$ cat src/rtl/vga_pkg.sv
`default_nettype none
// +--------------------------------------------------------------------------+
// | vga_pkg : 640x480@60 timing, scene colours, shadow-register layout        |
// | Rev 1.0                                                                   |
// +--------------------------------------------------------------------------+
package vga_pkg;

    localparam logic [9:0] H_VISIBLE = 10'd640;
    localparam logic [9:0] H_FRONT   = 10'd16;
    localparam logic [9:0] H_SYNC    = 10'd96;
    localparam logic [9:0] H_BACK    = 10'd48;
    localparam logic [9:0] H_TOTAL   = H_VISIBLE + H_FRONT + H_SYNC + H_BACK;

    localparam logic [9:0] V_VISIBLE = 10'd480;
    localparam logic [9:0] V_FRONT   = 10'd10;
    localparam logic [9:0] V_SYNC    = 10'd2;
    localparam logic [9:0] V_BACK    = 10'd33;
    localparam logic [9:0] V_TOTAL   = V_VISIBLE + V_FRONT + V_SYNC + V_BACK;

    localparam logic [9:0] H_SYNC_START = H_VISIBLE + H_FRONT;
    localparam logic [9:0] H_SYNC_END   = H_SYNC_START + H_SYNC;
    localparam logic [9:0] V_SYNC_START = V_VISIBLE + V_FRONT;
    localparam logic [9:0] V_SYNC_END   = V_SYNC_START + V_SYNC;

    localparam logic [11:0] BG    = 12'h000;
    localparam logic [11:0] OBJ   = 12'hFF0;
    localparam logic [11:0] PLY   = 12'h0F0;
    localparam logic [11:0] END   = 12'hF00;
    localparam logic [11:0] SCORE = 12'h0FF;
    localparam logic [11:0] MISS  = 12'hF0F;

    typedef struct packed {
        logic [11:0] x_begin;
        logic [11:0] y_begin;
        logic [11:0] p_x;
        logic [3:0]  score;
        logic [3:0]  miss;
        logic        end_show;
    } frame_regs_t;

    // 13-bit span test: start+len cannot wrap for any 12-bit start.
    function automatic logic in_span(input logic [12:0] pos,
                                     input logic [12:0] start,
                                     input logic [12:0] len);
        return (pos >= start) && (pos < start + len);
    endfunction

endpackage
`default_nettype wire

$ cat src/rtl/vga_timing.sv
`default_nettype none
// +--------------------------------------------------------------------------+
// | vga_timing : /4 pixel enable, h/v counters, sync decode, visible flag     |
// | Rev 1.0                                                                   |
// +--------------------------------------------------------------------------+
module vga_timing
    import vga_pkg::*;
(
    input  logic       clk,
    input  logic       rst,
    output logic       pe,
    output logic [9:0] h,
    output logic [9:0] v,
    output logic       visible,
    output logic       hsync_pre,
    output logic       vsync_pre
);

    logic [1:0] div;

    always_ff @(posedge clk or posedge rst) begin
        if (rst) begin
            div <= 2'd0;
        end else begin
            div <= div + 2'd1;
        end
    end

    assign pe = (div == 2'd3);

    always_ff @(posedge clk or posedge rst) begin
        if (rst) begin
            h <= 10'd0;
            v <= 10'd0;
        end else if (pe) begin
            if (h == H_TOTAL - 10'd1) begin
                h <= 10'd0;
                if (v == V_TOTAL - 10'd1) begin
                    v <= 10'd0;
                end else begin
                    v <= v + 10'd1;
                end
            end else begin
                h <= h + 10'd1;
            end
        end
    end

    assign visible   = (h < H_VISIBLE) && (v < V_VISIBLE);
    assign hsync_pre = !((h >= H_SYNC_START) && (h < H_SYNC_END));
    assign vsync_pre = !((v >= V_SYNC_START) && (v < V_SYNC_END));

endmodule
`default_nettype wire

$ cat src/rtl/vga_scene.sv
`default_nettype none
// +--------------------------------------------------------------------------+
// | vga_scene : per-frame input latch, sprite hit tests, colour priority mux  |
// | Optional score/miss bars: define VGA_SCORE_BAR_EN                          |
// | Rev 1.0                                                                   |
// +--------------------------------------------------------------------------+
module vga_scene
    import vga_pkg::*;
#(
    parameter int OBJ_W  = 40,
    parameter int OBJ_H  = 40,
    parameter int PLY_W  = 100,
    parameter int PLY_Y0 = 380
) (
    input  logic        clk,
    input  logic        rst,
    input  logic [11:0] x_begin,
    input  logic [11:0] y_begin,
    input  logic [11:0] p_x,
    input  logic [3:0]  score,
    input  logic [3:0]  miss,
    input  logic        end_show,
    output logic        hsync,
    output logic        vsync,
    output logic [11:0] rgb,
    output logic        frame_start
);

    localparam logic [12:0] OBJ_W13  = 13'(OBJ_W);
    localparam logic [12:0] OBJ_H13  = 13'(OBJ_H);
    localparam logic [12:0] PLY_W13  = 13'(PLY_W);
    localparam logic [12:0] PLY_Y013 = 13'(PLY_Y0);
    localparam logic [12:0] PLY_H13  = 13'd20;

    logic        pe;
    logic        visible;
    logic        hsync_pre;
    logic        vsync_pre;
    logic [9:0]  h;
    logic [9:0]  v;

    vga_timing u_timing (
        .clk       (clk),
        .rst       (rst),
        .pe        (pe),
        .h         (h),
        .v         (v),
        .visible   (visible),
        .hsync_pre (hsync_pre),
        .vsync_pre (vsync_pre)
    );

    // Latch at the start of vertical blanking so a frame never mixes positions.
    logic        latch_now;
    frame_regs_t shadow;

    assign latch_now = pe && (h == 10'd0) && (v == V_VISIBLE);

    always_ff @(posedge clk or posedge rst) begin
        if (rst) begin
            shadow      <= '0;
            frame_start <= 1'b0;
        end else begin
            frame_start <= latch_now;
            if (latch_now) begin
                shadow.x_begin  <= x_begin;
                shadow.y_begin  <= y_begin;
                shadow.p_x      <= p_x;
                shadow.score    <= score;
                shadow.miss     <= miss;
                shadow.end_show <= end_show;
            end
        end
    end

    logic [12:0] h13;
    logic [12:0] v13;
    logic        obj_hit;
    logic        ply_hit;

    assign h13     = {3'b000, h};
    assign v13     = {3'b000, v};
    assign obj_hit = in_span(h13, {1'b0, shadow.x_begin}, OBJ_W13) &&
                     in_span(v13, {1'b0, shadow.y_begin}, OBJ_H13);
    assign ply_hit = in_span(h13, {1'b0, shadow.p_x}, PLY_W13) &&
                     in_span(v13, PLY_Y013, PLY_H13);

`ifdef VGA_SCORE_BAR_EN
    logic score_hit;
    logic miss_hit;

    // Each point is a 16-pixel segment; a count of zero yields an empty bar.
    assign score_hit = (v < 10'd8) && (h13 < {5'b00000, shadow.score, 4'b0000});
    assign miss_hit  = (v >= 10'd8) && (v < 10'd16) &&
                       (h13 < {5'b00000, shadow.miss, 4'b0000});
`else
    logic unused_bars;
    assign unused_bars = ^{shadow.score, shadow.miss};
`endif

    logic [11:0] pix;

    always_comb begin
        pix = 12'h000;
        if (visible) begin
            if (shadow.end_show) begin
                pix = END;
            end else if (ply_hit) begin
                pix = PLY;
            end else if (obj_hit) begin
                pix = OBJ;
            end else begin
                pix = BG;
            end
`ifdef VGA_SCORE_BAR_EN
            if (score_hit) begin
                pix = SCORE;
            end else if (miss_hit) begin
                pix = MISS;
            end
`endif
        end
    end

    always_ff @(posedge clk or posedge rst) begin
        if (rst) begin
            hsync <= 1'b1;
            vsync <= 1'b1;
            rgb   <= 12'h000;
        end else if (pe) begin
            hsync <= hsync_pre;
            vsync <= vsync_pre;
            rgb   <= pix;
        end
    end

endmodule
`default_nettype wire
$ cat config.mk
export PLATFORM = ihp-sg13g2
export DESIGN_NAME = vga_scene
export DESIGN_NICKNAME = d
export VERILOG_FILES = /design/src/rtl/vga_pkg.sv /design/src/rtl/vga_timing.sv /design/src/rtl/vga_scene.sv
export SDC_FILE = /design/constraint.sdc
export NUM_CORES = 1
export LEC_CHECK = 0
export ABC_AREA = 0
export ABC_CLOCK_PERIOD_IN_PS = 2100
export BUFFER_PORTS_ARGS = -buffer_cell sg13g2_buf_4
export CAP_MARGIN = 20
export CORE_MARGIN = 24
export CORE_UTILIZATION = 39
export CTS_BUF_LIST = sg13g2_buf_4
export CTS_CLUSTER_SIZE = 5
export DETAILED_ROUTE_END_ITERATION = 6
export SYNTH_ARGS = -nofsm -noshare
export SYNTH_HDL_FRONTEND = slang
export SYNTH_HIERARCHICAL = 1
export SYNTH_SLANG_ARGS = --single-unit
$ cat constraint.sdc
create_clock -name clk -period 2.1 [get_ports clk]
set_input_delay 0.105 -clock clk [delete_from_list [all_inputs] [get_ports clk]]
set_output_delay 0.105 -clock clk [all_outputs]
set_load 0.02 [all_outputs]
==> reports/qor.yml, run 1 <==
status: "finished, violations left"
violations: "max-fanout violations"
hold_violations: 0
setup_viol: 0
ys_seq_area_share_pct: 38.4
worst_pin_slew_ns: 0.295
grt_max_degree: 17
worstPathArrival_ns: 1.91
ir_drop_mv: 2.79
fin_tns_setup_ns: 0
die_h_um: 193
slew_headroom_pct: 88.2
routabilityCongestion: 0.498
fp-row-count: 37
num_tap_cells: 0
worstSetupPathType: "reg2reg"
fin_crit_sh_pct: 84.2
grt_use_total_pct: 6.18
io_buffers: 49
drive_gt1_share_pct: 11.9
antenna_found_initial: 0
fillers: 1196
clkSinkCount: 64
ctsResizeCount: 0
power.density_nw_per_um2: 238
grt_pass1_wl_um: 27000
start_kind: "flop"
synth-simple-area-share_pct: 29.4
placed_area_um2: 8790
p_leak_nw: 718
grt_pass1_vias: 4295
synth_mux_area_share_pct: 6.44
post-cts-setup-buffers: 0
clock_path_buffers: 2
dieArea_um2: 37200
coreArea_um2: 20200
start_util_pct: 40.5
cts_tree: "built"
vias_per_cell: 6.54
rsz0062_at_grt: "false"
holdBufCountCts: 25
dpl_worst_slack_ns: 0.332
final_util_pct: 47.5
fin_area_um2: 9590
post_synth_xor_area_fraction_pct: 3.91
numCtsBuffers: 17
cts-root-buf: "buf_4"
routed_wl_um: 16700
insertion_delay_ns: 0.29
synth_area_um2: 8170
cp.required_ns: 2.24
max_freq_mhz: 565
slew_violations: 0
synthToLayoutAreaGrowth_pct: 17.3
wl_metal4_um: 783
overflow: 0
wl_metal2_um: 8440
layout.nets: 715
yosysUniqueCellTypes: 39
dr.pass1.iters: 4
wl_per_cell_um: 25.1
postSynthCellCount: 559
synth_comb_area_leader: "simple AND/OR/NAND/NOR gates"
dr_total_vias: 4355
drc: 0
topRoutingLayerUsed: "Metal5"
fin_ws_ns: 0.331
worstHoldPathType: "in2reg"
maxCapViolations: 0
drtIter0Drc: 285
drtAntennaViolNets: 0
place.detailed.hpwl_um: 13200
metal3_length_um: 7490
period_minus_slack_ns: 1.77
htree_levels: 4
io_pins: 62
synth_compound_area_share_pct: 13.8
critPathMaxFanout: 8
clk_pin_slew_ns: 0.04
die_w_um: 193
synth.avg_cell_area_um2: 14.6
synth_ff_type: "dfrbpq_1"
crit_path_end_kind: "flop"
yosysWarningCount: 4
drv_fanout: 1
antennaDiodeCount: 0
ys_ff_latch: 64
skew_ns: 0.0115
## cell usage in the layout, fill, tap and decap left out, types with 27 or more instances in the layout
cell type | synthesis | routed
dlygate4sd3_1 | 0 | 34
inv_1 | 31 | 31
buf_1 | 21 | 45
buf_4 | 6 | 66
nor2_1 | 37 | 37
mux2_1 | 29 | 29
a21oi_1 | 29 | 29
nand4_1 | 27 | 27
nand2b_1 | 27 | 27
nand2_1 | 51 | 51
dfrbpq_1 | 64 | 64
o21ai_1 | 52 | 52
## sequential cells by signal (all words and copies together), names as in the netlist
register	cells
vsync	1
u_timing/h	10
frame_start	1
u_timing/div	2
hsync	1
shadow	37
u_timing/v	10
rgb	2
## metrics by stage
step                instances  hold WS (ns)  power, mW
finish                    666        0.0220       2.29
global route              666       0.00240       2.35
CTS                       657       0.00104       2.29
detailed placement        615         0.269       1.69
global placement          615         0.267       1.69
floorplan                 562         0.201       1.64
## synth_stat cells, types with 16 or more instances
master,instances,share of area [%]
dfrbpq_1,64,38
o21ai_1,52,5.8
nand2_1,51,4.5
nor2_1,37,3.3
inv_1,31,2.1
a21oi_1,29,3.2
mux2_1,29,6.4
nand2b_1,27,3.0
nand4_1,27,3.6
nand3_1,22,2.4
buf_1,21,1.9
nor4_1,19,2.5
xnor2_1,18,3.2
a221oi_1,16,2.8
## path summary, 6_finish.rpt
check                           slack (ns)  depth (start not counted)       endpoint          start
worst min-delay path                  0.02                          2     shadow[33]     x_begin[0]
min in group asynchronous             0.21                          2  u_timing/v[6]            rst
worst min register to register        0.30                          2          vsync          vsync
worst max register to register        0.33                          9         rgb[7]  u_timing/v[8]
max in group asynchronous             1.39                          4     shadow[34]            rst
worst max-delay path                  0.33                          9         rgb[7]  u_timing/v[8]
## cell families (layout without fill, tap and decap cells)
| group | count (synthesis) | in the layout |
|---|---|---|
| mux | 29 | 29 |
| simple gates | 257 | 257 |
| other cells | 1 | 4 |
| flops | 64 | 64 |
| xor+xnor | 22 | 22 |
| buf+inv | 76 | 180 |
| compound gates | 110 | 110 |
## per-layer routing
metal   GRT usage (%)  up-vias
Metal3           9.91      150
Metal1              -     2229
Metal5              0        -
Metal2           15.4     1974
Metal4         0.0603        2
## area by class of cell
type / instances / area [µm²] / area share (%)
multi-input combinational: 418 / 4380 / 45.7
timing repair buffer: 130 / 1610 / 16.8
sequential: 64 / 3140 / 32.7
inverter: 33 / 187 / 1.95
clock buffer: 17 / 247 / 2.57
tie: 4 / 29.0 / 0.303
## worst max-delay path: stages (launching register included)
cell	delay (ns)
dfrbpq_1	0.30
inv_1	0.13
a221oi_1	0.19
nand3b_1	0.11
o21ai_1	0.13
nand4_1	0.14
or4_1	0.22
a221oi_1	0.19
nor2_1	0.08
a221oi_1	0.14
## report_power, final
part           total [mW]  switching [mW]  internal, mW
Sequential           1.61               0          1.61
Clock               0.578           0.284         0.294
Combinational       0.101          0.0319        0.0690
Total                2.29           0.315          1.97
No activity file was read; power rests on OpenSTA's default activity.
==> run 2, diff against run 1 <==
Settings changed: ABC_CLOCK_PERIOD_IN_PS 2100 to 1500.
Clock period 2.1 ns to 1.5 ns, I/O delays scaled along.
==> reports/qor.yml, run 2 (same netlist as run 1, synthesis figures left out) <==
status: "finished, violations left"
violations: "max-fanout violations, negative setup slack"
slew_violations: 0
cp.required_ns: 1.63
max_freq_mhz: 633
place.detailed.hpwl_um: 14700
hold_violations: 0
comb_power_share_pct: 4.7
wl_metal4_um: 679
drtIter0Drc: 297
regMostFlops: "shadow"
layout.nets: 852
power.total_mw: 3.21
rsz0062_at_grt: "true"
p_int_mw: 2.77
r2r_cells: 11
num_tap_cells: 0
cts-root-buf: "buf_4"
critPathMaxFanout: 5
maxCapViolations: 0
worst_hold_slack_ns: 0.102
io_buffers: 49
layout_common_cells: "142 x buf_1, 73 x buf_4, 52 x o21ai_1, 49 x nand2_1, 45 x dfrbpq_1"
dp.cells: 734
clock_path_buffers: 2
die_h_um: 193
fin_area_um2: 11000
grt_pass1_wl_um: 30100
swShare_pct: 13.8
fin_ws_ns: -0.0790
overflow: 0
skew_ns: 0.00757
die_w_um: 193
start_kind: "flop"
routabilityCongestion: 0.509
routed_wl_um: 18700
fin_cells: 803
final_util_pct: 54.5
drc: 0
placed_area_um2: 9810
seqPwrFrac_pct: 70.2
coreArea_um2: 20200
drv_fanout: 1
wl_per_cell_um: 23.3
rrSetupSlack_ns: -0.08
worstPathArrival_ns: 1.71
fin_crit_sh_pct: 105
fin_tns_setup_ns: -0.100
grt_max_degree: 17
dpl_worst_slack_ns: -0.135
top_regs: "shadow (37), u_timing/h (10), u_timing/v (10)"
r2r-start: "shadow[9]"
worstHoldPathType: "in2async"
dr_total_vias: 4889
grt_use_total_pct: 6.89
p_leak_nw: 647
slew_headroom_pct: 88.2
antennaDiodeCount: 0
cts_tree: "built"
drtAntennaViolNets: 0
setup_viol: 2
metal3_length_um: 8190
fp-row-count: 37
drive_gt1_share_pct: 18.8
fillers: 1133
vias_per_cell: 6.09
clkSinkCount: 64
io_pins: 62
crit_path_end_kind: "flop"
reg2reg_to: "rgb[7]"
switching_power_mw: 0.443
worst_pin_slew_ns: 0.295
power.density_nw_per_um2: 291
worstSetupPathType: "reg2reg"
period_minus_slack_ns: 1.58
dr.pass1.iters: 4
layout_commonest_cell: "buf_1"
ir_drop_mv: 4.60
insertion_delay_ns: 0.28
synthToLayoutAreaGrowth_pct: 34.7
largest_reg_flops: 37
dieArea_um2: 37200
start_util_pct: 40.5
clk_pin_slew_ns: 0.04
grt_pass1_vias: 4831
numCtsBuffers: 17
p_clk_share_pct: 25.2
htree_levels: 4
antenna_found_initial: 0
wl_metal2_um: 9780
run 2: how the worst max path moves through the flow:
stage,from,end,slack [ns],cells past startpoint
finish,shadow[9],rgb[7],-0.08,11
global route,shadow[37],rgb[7],-0.21,10
CTS,shadow[34],rgb[7],-0.08,10
detailed placement,shadow[31],rgb[7],-0.13,9
global placement,shadow[37],rgb[7],-0.08,9
floorplan,u_timing/h[2],rgb[7],0.04,10
run 2: layout make-up:
cell class,instances,area (µm²),share of cell area [%]
clock buffers,17,247,2.24
flip-flops and latches,64,3170,28.8
multi-input cells,418,4500,40.8
tie cells,4,29.0,0.264
repair buffers,267,2880,26.2
inverters,33,189,1.71
run 2: repair_timing:
action / 4_1_cts / 5_1_grt
setup buffers: 12 / 4
gates resized for setup: 43 / 7
hold buffers: 37 / 0
endpoints found under the hold margin: 37 / 0
setup endpoints to repair: 23 / 47
pin swaps: 20 / 5
run 2: critical path, cell delays in order (launching register included):
cell	delay [ns]
dfrbpq_1	0.18
nor2b_1	0.16
a221oi_1	0.11
o21ai_1	0.11
buf_2	0.12
nand4_1	0.12
nand4_1	0.08
and4_1	0.17
o21ai_1	0.06
buf_2	0.10
buf_1	0.07
a221oi_1	0.15
run 2: routing by layer:
| layer | vias up | track usage, % | part of all wire [%] |
|---|---|---|---|
| Metal3 | 145 | 10.8 | 44 |
| Metal4 | 4 | 0.157 | 3.6 |
| Metal1 | 2511 | - | - |
| Metal5 | - | 0 | 0.16 |
| Metal2 | 2229 | 17.3 | 52 |
run 2: power by group through the flow:
stage	sequential [mW]	clock [mW]	combinational (mW)
after floorplan	2.28	0	0.0219
after global placement	2.28	0	0.0870
after detailed placement	2.28	0	0.0894
after CTS	2.25	0.832	0.150
after global routing	2.25	0.896	0.161
final	2.25	0.808	0.150
==> run 3, diff against run 2 <==
Settings changed: SETUP_SLACK_MARGIN from default to 0.15.
==> reports/qor.yml, run 3 (same netlist as run 1, synthesis figures left out) <==
drv_fanout: 1
hold_violations: 0
grt_max_degree: 17
worstHoldPathType: "in2async"
status: "finished, violations left"
dieArea_um2: 37200
setup_viol: 2
drive_gt1_share_pct: 16.9
worst_hold_slack_ns: 0.116
placed_area_um2: 9770
grt_pass1_wl_um: 30100
cp.required_ns: 1.66
metal3_length_um: 8150
num_tap_cells: 0
fin_ws_ns: -0.112
violations: "max-fanout violations, negative setup slack"
layout_common_cells: "125 x buf_1, 68 x buf_4, 55 x dfrbpq_1, 52 x o21ai_1, 50 x nand2_1"
dr.pass1.iters: 4
antenna_found_initial: 0
regMostFlops: "shadow"
reg2reg_to: "rgb[7]"
layout.nets: 833
routed_wl_um: 18900
start_kind: "flop"
max_freq_mhz: 621
rsz0062_at_grt: "true"
dpl_worst_slack_ns: -0.143
io_buffers: 49
worst_pin_slew_ns: 0.297
fp-row-count: 37
period_minus_slack_ns: 1.61
r2r_cells: 11
worstSetupPathType: "reg2reg"
ir_drop_mv: 3.68
layout_commonest_cell: "buf_1"
coreArea_um2: 20200
die_w_um: 193
numCtsBuffers: 17
grt_use_total_pct: 6.95
clk_pin_slew_ns: 0.05
critical_path.startpoint: "shadow[34]"
top_regs: "shadow (37), u_timing/h (10), u_timing/v (10)"
power.total_mw: 3.30
overflow: 0
cts-root-buf: "buf_4"
power.density_nw_per_um2: 302
r2r-start: "shadow[34]"
crit_path_end_kind: "flop"
antennaDiodeCount: 0
maxCapViolations: 0
fin_crit_sh_pct: 107
largest_reg_flops: 37
io_pins: 62
endpoint: "rgb[7]"
slew_headroom_pct: 88.1
routabilityCongestion: 0.500
fin_area_um2: 10900
drc: 0
vias_per_cell: 6.02
clock_path_buffers: 2
skew_ns: 0.00946
p_leak_nw: 650
slew_violations: 0
clkSinkCount: 64
worstPathArrival_ns: 1.77
grt_pass1_vias: 4826
critPathMaxFanout: 4
place.detailed.hpwl_um: 14500
cts_tree: "built"
die_h_um: 193
start_util_pct: 40.5
wl_metal2_um: 10100
dr_total_vias: 4811
wl_per_cell_um: 23.7
rrSetupSlack_ns: -0.11
wl_metal4_um: 706
htree_levels: 4
drtAntennaViolNets: 0
synthToLayoutAreaGrowth_pct: 33.6
insertion_delay_ns: 0.29
drtIter0Drc: 252
[run 3: cell count changes in the layout (fill, tap and decap cells not counted), sizes merged]
cell / before / now
buf: 247 / 228
inv: 33 / 48
[run 3: final cells by class]
class	instances	area (µm²)
Clock buffer	17	247
Clock inverter	15	81.6
Fill cell	1160	9290
Inverter	33	196
Multi-Input combinational cell	418	4460
Sequential cell	64	3150
Tie cell	4	29.0
Timing Repair Buffer	248	2760
[run 3: report_power, final]
part	internal [mW]	switching, mW
logic	0.102	0.0475
registers	2.25	0
clock network	0.442	0.458
[run 3: worst min path at each step]
stage | end | cells after the start | slack (ns) | startpoint
after floorplan | shadow[12] | 2 | 0.17 | p_x[3]
after global placement | shadow[13] | 3 | 0.24 | p_x[4]
after detailed placement | shadow[12] | 3 | 0.24 | p_x[3]
after CTS | u_timing/v[0] | 2 | 0.10 | rst
after global routing | u_timing/v[0] | 2 | 0.10 | rst
final | u_timing/v[0] | 2 | 0.12 | rst
[run 3: per-stage QoR]
| stage | TNS (ns) | util, % | instances |
|---|---|---|---|
| 6_report | -0.220 | 54.0 | 799 |
| 5_1_grt | -2.00 | 54.0 | 799 |
| 4_1_cts | -0.122 | 53.4 | 797 |
| 3_5_place_dp | -0.286 | 48.3 | 722 |
| 3_3_place_gp | -0.186 | 48.3 | 722 |
| 2_1_floorplan | 0 | - | 562 |
[run 3: timing repair]
action                                  CTS  global route
hold endpoints to repair                 37             0
gates resized for setup                   5            18
endpoints found under the setup margin   42            48
hold buffers                             37             0
pin swaps                                11             8
setup buffers                             6             2
[run 3: per-layer routing]
metal | vias up | part of all wire [%] | track usage [%]
Metal5 | - | 0 | 0
Metal1 | 2501 | - | -
Metal4 | 0 | 3.7 | 0.217
Metal3 | 140 | 43 | 10.9
Metal2 | 2170 | 53 | 17.4
[run 3: worst max-delay path, cell delays in order (launching register included)]
cell and delay (ns):
dfrbpq_1 0.20, nand2b_1 0.09, buf_1 0.09, a21oi_2 0.09, nand4_1 0.07, nand4_1 0.16, o21ai_1 0.13, nand4_1 0.15
a221oi_1 0.20, buf_2 0.14, nor2_2 0.04, a221oi_1 0.11
